File: src/rtl/io_input_conditioner.sv
// Board switch/key conditioner: two-flop synchroniser, shared-tick debounce,
// zero-extended read words for the LSU and one-cycle key press pulses.
module io_input_conditioner #(
  parameter int SW_WIDTH   = 18,
  parameter int BTN_WIDTH  = 4,
  parameter int TICK_DIV   = 50000,
  parameter int STABLE_CNT = 8
) (
  input  logic                 i_clk,
  input  logic                 i_reset,
  input  logic [SW_WIDTH-1:0]  i_sw_raw,
  input  logic [BTN_WIDTH-1:0] i_btn_raw,
  output logic [31:0]          o_ph_sw,
  output logic [31:0]          o_ph_button,
  output logic [BTN_WIDTH-1:0] o_btn_press,
  output logic                 o_tick
);

  localparam int NB = SW_WIDTH + BTN_WIDTH;
  localparam int PW = (TICK_DIV > 1) ? $clog2(TICK_DIV) : 1;
  localparam int CW = (STABLE_CNT > 1) ? $clog2(STABLE_CNT) : 1;
  localparam logic [PW-1:0] PRESC_LAST = PW'(TICK_DIV - 1);
  localparam logic [CW-1:0] CNT_LAST   = CW'(STABLE_CNT - 1);
  // Keys are active-low, so their idle (released) level is 1.
  localparam logic [NB-1:0] IDLE = {{BTN_WIDTH{1'b1}}, {SW_WIDTH{1'b0}}};

  logic [NB-1:0]        raw;
  logic [NB-1:0]        meta;
  logic [NB-1:0]        sync;
  logic [NB-1:0]        stable;
  logic [PW-1:0]        presc;
  logic [PW-1:0]        presc_next;
  logic                 tick;
  logic [BTN_WIDTH-1:0] btn_stable;
  logic [BTN_WIDTH-1:0] btn_prev;

  assign raw = {i_btn_raw, i_sw_raw};

  always_ff @(posedge i_clk or negedge i_reset) begin
    if (!i_reset) begin
      meta <= IDLE;
      sync <= IDLE;
    end else begin
      meta <= raw;
      sync <= meta;
    end
  end

  // tick is high for exactly the cycle in which presc holds its last value
  assign presc_next = (presc == PRESC_LAST) ? '0 : presc + 1'b1;

  always_ff @(posedge i_clk or negedge i_reset) begin
    if (!i_reset) begin
      presc <= '0;
      tick  <= 1'b0;
    end else begin
      presc <= presc_next;
      tick  <= (presc_next == PRESC_LAST);
    end
  end

  generate
    for (genvar b = 0; b < NB; b++) begin : g_db
      logic [CW-1:0] cnt;
      logic          level;

      always_ff @(posedge i_clk or negedge i_reset) begin
        if (!i_reset) begin
          cnt   <= '0;
          level <= IDLE[b];
        end else if (tick) begin
          if (sync[b] == level) begin
            cnt <= '0;
          end else if (cnt == CNT_LAST) begin
            level <= sync[b];
            cnt   <= '0;
          end else begin
            cnt <= cnt + 1'b1;
          end
        end
      end

      assign stable[b] = level;
    end
  endgenerate

  assign btn_stable = stable[NB-1:SW_WIDTH];

  // Press pulse fires the cycle after the debounced level falls.
  always_ff @(posedge i_clk or negedge i_reset) begin
    if (!i_reset) begin
      btn_prev    <= '1;
      o_btn_press <= '0;
    end else begin
      btn_prev    <= btn_stable;
      o_btn_press <= btn_prev & ~btn_stable;
    end
  end

  assign o_ph_sw     = 32'(stable[SW_WIDTH-1:0]);
  assign o_ph_button = 32'(btn_stable);
  assign o_tick      = tick;

endmodule

File: config.mk
export PLATFORM = asap7
export DESIGN_NAME = io_input_conditioner
export DESIGN_NICKNAME = d
export VERILOG_FILES = /design/src/rtl/io_input_conditioner.sv
export SDC_FILE = /design/constraint.sdc
export NUM_CORES = 1
export LEC_CHECK = 0
export BUFFER_PORTS_ARGS = -buffer_cell BUFx2_ASAP7_75t_R
export CAP_MARGIN = 0
export CORE_ASPECT_RATIO = 1.25
export CORE_MARGIN = 1
export CORE_UTILIZATION = 59
export CORNER = TC
export DETAILED_ROUTE_END_ITERATION = 16
export PLACE_DENSITY = 0.8
export SLEW_MARGIN = 20
export SYNTH_ARGS = -nofsm -noshare
export SYNTH_HDL_FRONTEND = slang
export SYNTH_SLANG_ARGS = --single-unit
export TNS_END_PERCENT = 50
File: constraint.sdc
# times in ps, capacitances in fF
create_clock -name i_clk -period 440 [get_ports i_clk]
set_input_delay 0 -clock i_clk [delete_from_list [all_inputs] [get_ports i_clk]]
set_output_delay 0 -clock i_clk [all_outputs]
set_load 1 [all_outputs]
==> out/qor.yml <==
worstMarginPinSlew_ps: 231
drt_iter0_drc: 248
yosysUniqueCellTypes: 27
clockRootBuffer: "BUFx4"
clk_pin_slew_ps: 17
tns_ps: 0
final.min_clock_period_ps: 384
maxSlewViolCount: 0
dp.cells: 996
die_area_um2: 238
cts_tree: "built"
drv_cap: 0
layout_common_cells: "BUFx2, DFFASRHQNx1, TIEHIx1"
crit_path_start_kind: "flop"
hold_start: "i_sw_raw[14]"
post_drt_wl_per_cell_um: 1.43
coreArea_um2: 177
die_h_um: 17.0
grt_overflow: 0
via_count: 7050
drc: 0
hold_path_class: "input port to flop"
drive_above_1_share: 0.291
drt_wl_total_mm: 1.66
gp_congestion: 0.558
grt_pass1_vias: 6895
yosys_warnings: 1
hold_viol_final: 0
antenna_left: 0
cts_setup_buffers: 0
drt-pass1-iter-count: 4
clkSinkCount: 157
synth_seq_cells: 157
start_util: 0.599
critPathMaxFanout: 9
ys_async_sr_fraction: 1.00
n_fill_cell: 860
synth_top_cell_area_share: 0.561
portBuffers: 50
synthCells: 717
layout.nets: 1066
status: "completed"
synthFlopType: "DFFASRHQNx1"
r2r_start: "presc[0]"
syn2layout_area_growth_pct: 23.5
path_class: "flop to flop"
grt_pass1_wl_mm: 2.88
powerDensity_nw_per_um2: 5180
die_x_um: 14.0
max_freq_ghz: 2.60
ioPinCount: 93
cts.path.max_buffers: 2
yosys-top-cells-area: "DFFASRHQNx1, AO21x1, INVx1"
peakVddDrop_uv: 3390
clk_latency_ps: 85
post-route-period-util: 0.873
syn_avg_cell_area_um2: 0.148
relSlewSlack: 0.277
instances_no_fill: 1164
cp-end-kind: "flop"
avgViaCountPerCell: 6.06
leakagePower_nw: 91.2
cts_htree_levels: 4
cp.required_ps: 503
rows: 55
syn_area_um2: 106
seq_area_frac_synth: 0.561
cp_data_arrival_time_ps: 447
startpoint: "presc[0]"
finClkSkew_ps: 6.78
dpl.hpwl_mm: 1.02
setup_viol: 0
yosysTopAreaCell: "DFFASRHQNx1"
diodes: 0
layout_commonest_cell: "BUFx2"
grt_max_degree: 89
grt_setup_unrepaired: "false"
numCtsBuffers: 17
gr-usage-all-layers: 0.0905
stage by stage:
step | hold WS [ps] | utilization | area [um2] | total power, mW | worst slack [ps]
2_1_floorplan | -26.7 | - | 115 | 0.300 | 87.2
3_3_place_gp | 5.37 | 0.654 | 116 | 0.307 | 65.1
3_5_place_dp | 5.47 | 0.654 | 116 | 0.307 | 63.3
4_1_cts | 0.857 | 0.739 | 131 | 0.680 | 58.3
5_1_grt | 0.681 | 0.739 | 131 | 0.698 | 48.9
6_report | 4.30 | 0.739 | 131 | 0.678 | 55.8
kinds of logic after synthesis:
group                     synth area share
other                             0.000824
DFF                                  0.561
buffers and inverters                0.114
xor gates and xnor gates            0.0469
AOI/OAI and AO/OA                    0.134
and+or+nand+nor                      0.144
layout make-up:
class | count | area, um2 | share of cell area
Sequential cell | 157 | 59.5 | 0.454
Multi-Input combinational cell | 338 | 34.5 | 0.263
Timing Repair Buffer | 190 | 14.0 | 0.107
Tie cell | 199 | 8.70 | 0.0664
Inverter | 139 | 6.09 | 0.0465
Clock buffer | 19 | 3.72 | 0.0284
Tap cell | 110 | 3.21 | 0.0245
Clock inverter | 12 | 1.28 | 0.00979
power by group:
part           switching (mW)  total [mW]  leakage (nW)  internal [mW]
clock network           0.168       0.355          6.78          0.187
logic                  0.0314      0.0546          60.5         0.0232
registers             0.00330       0.268          24.0          0.265
total                   0.203       0.678          91.2          0.475
Yosys cell counts (4+ instances only):
| cell | instances |
|---|---|
| OAI21x1 | 4 |
| BUFx2 | 80 |
| OA21x2 | 43 |
| AO21x1 | 78 |
| OR3x1 | 19 |
| DFFASRHQNx1 | 157 |
| AO32x1 | 8 |
| AND4x1 | 32 |
| INVx1 | 139 |
| NOR2x1 | 22 |
| AO22x1 | 5 |
| XOR2x2 | 28 |
| OR4x1 | 18 |
| AOI21x1 | 8 |
| NAND2x1 | 24 |
| AND3x1 | 31 |
metal layers:
| layer | GRT usage | vias to the layer above | wire length (um) |
|---|---|---|---|
| M7 | 0 | - | 0 |
| M6 | 0 | 0 | 0 |
| M5 | 0.0309 | 0 | 79 |
| M4 | 0.0306 | 82 | 143 |
| M3 | 0.197 | 366 | 889 |
| M2 | 0.186 | 3876 | 550 |
| M1 | - | 2726 | - |
state kept, by name, summed over array words and instances (netlist names):
signal and flops:
btn_prev 4, g_db.cnt 66, g_db.level 22, meta 22
o_btn_press 4, o_tick 1, presc 16, sync 22
worst max-delay path, cell delays in order (launching register included):
cell and delay [ps]:
DFFASRHQNx1 81, OR4x1 71, OR3x1 55, OR3x1 40, XOR2x2 37, AND5x1 41, AND4x2 35
path summary, 6_finish.rpt:
kind / endpoint / slack [ps] / cells past startpoint
min: meta[14] / 4 / 6
max reg2reg: o_tick / 56 / 6
max: o_tick / 56 / 6
max in group asynchronous: g_db[18].level / 360 / 6
min in group asynchronous: presc[0] / 14 / 6
min reg2reg: sync[18] / 42 / 1
what timing repair did:
action                                  CTS  global route
hold buffers                            136             1
endpoints found under the hold margin   108             1
endpoints found under the setup margin    0             0
No activity file was read; power rests on OpenSTA's default activity.
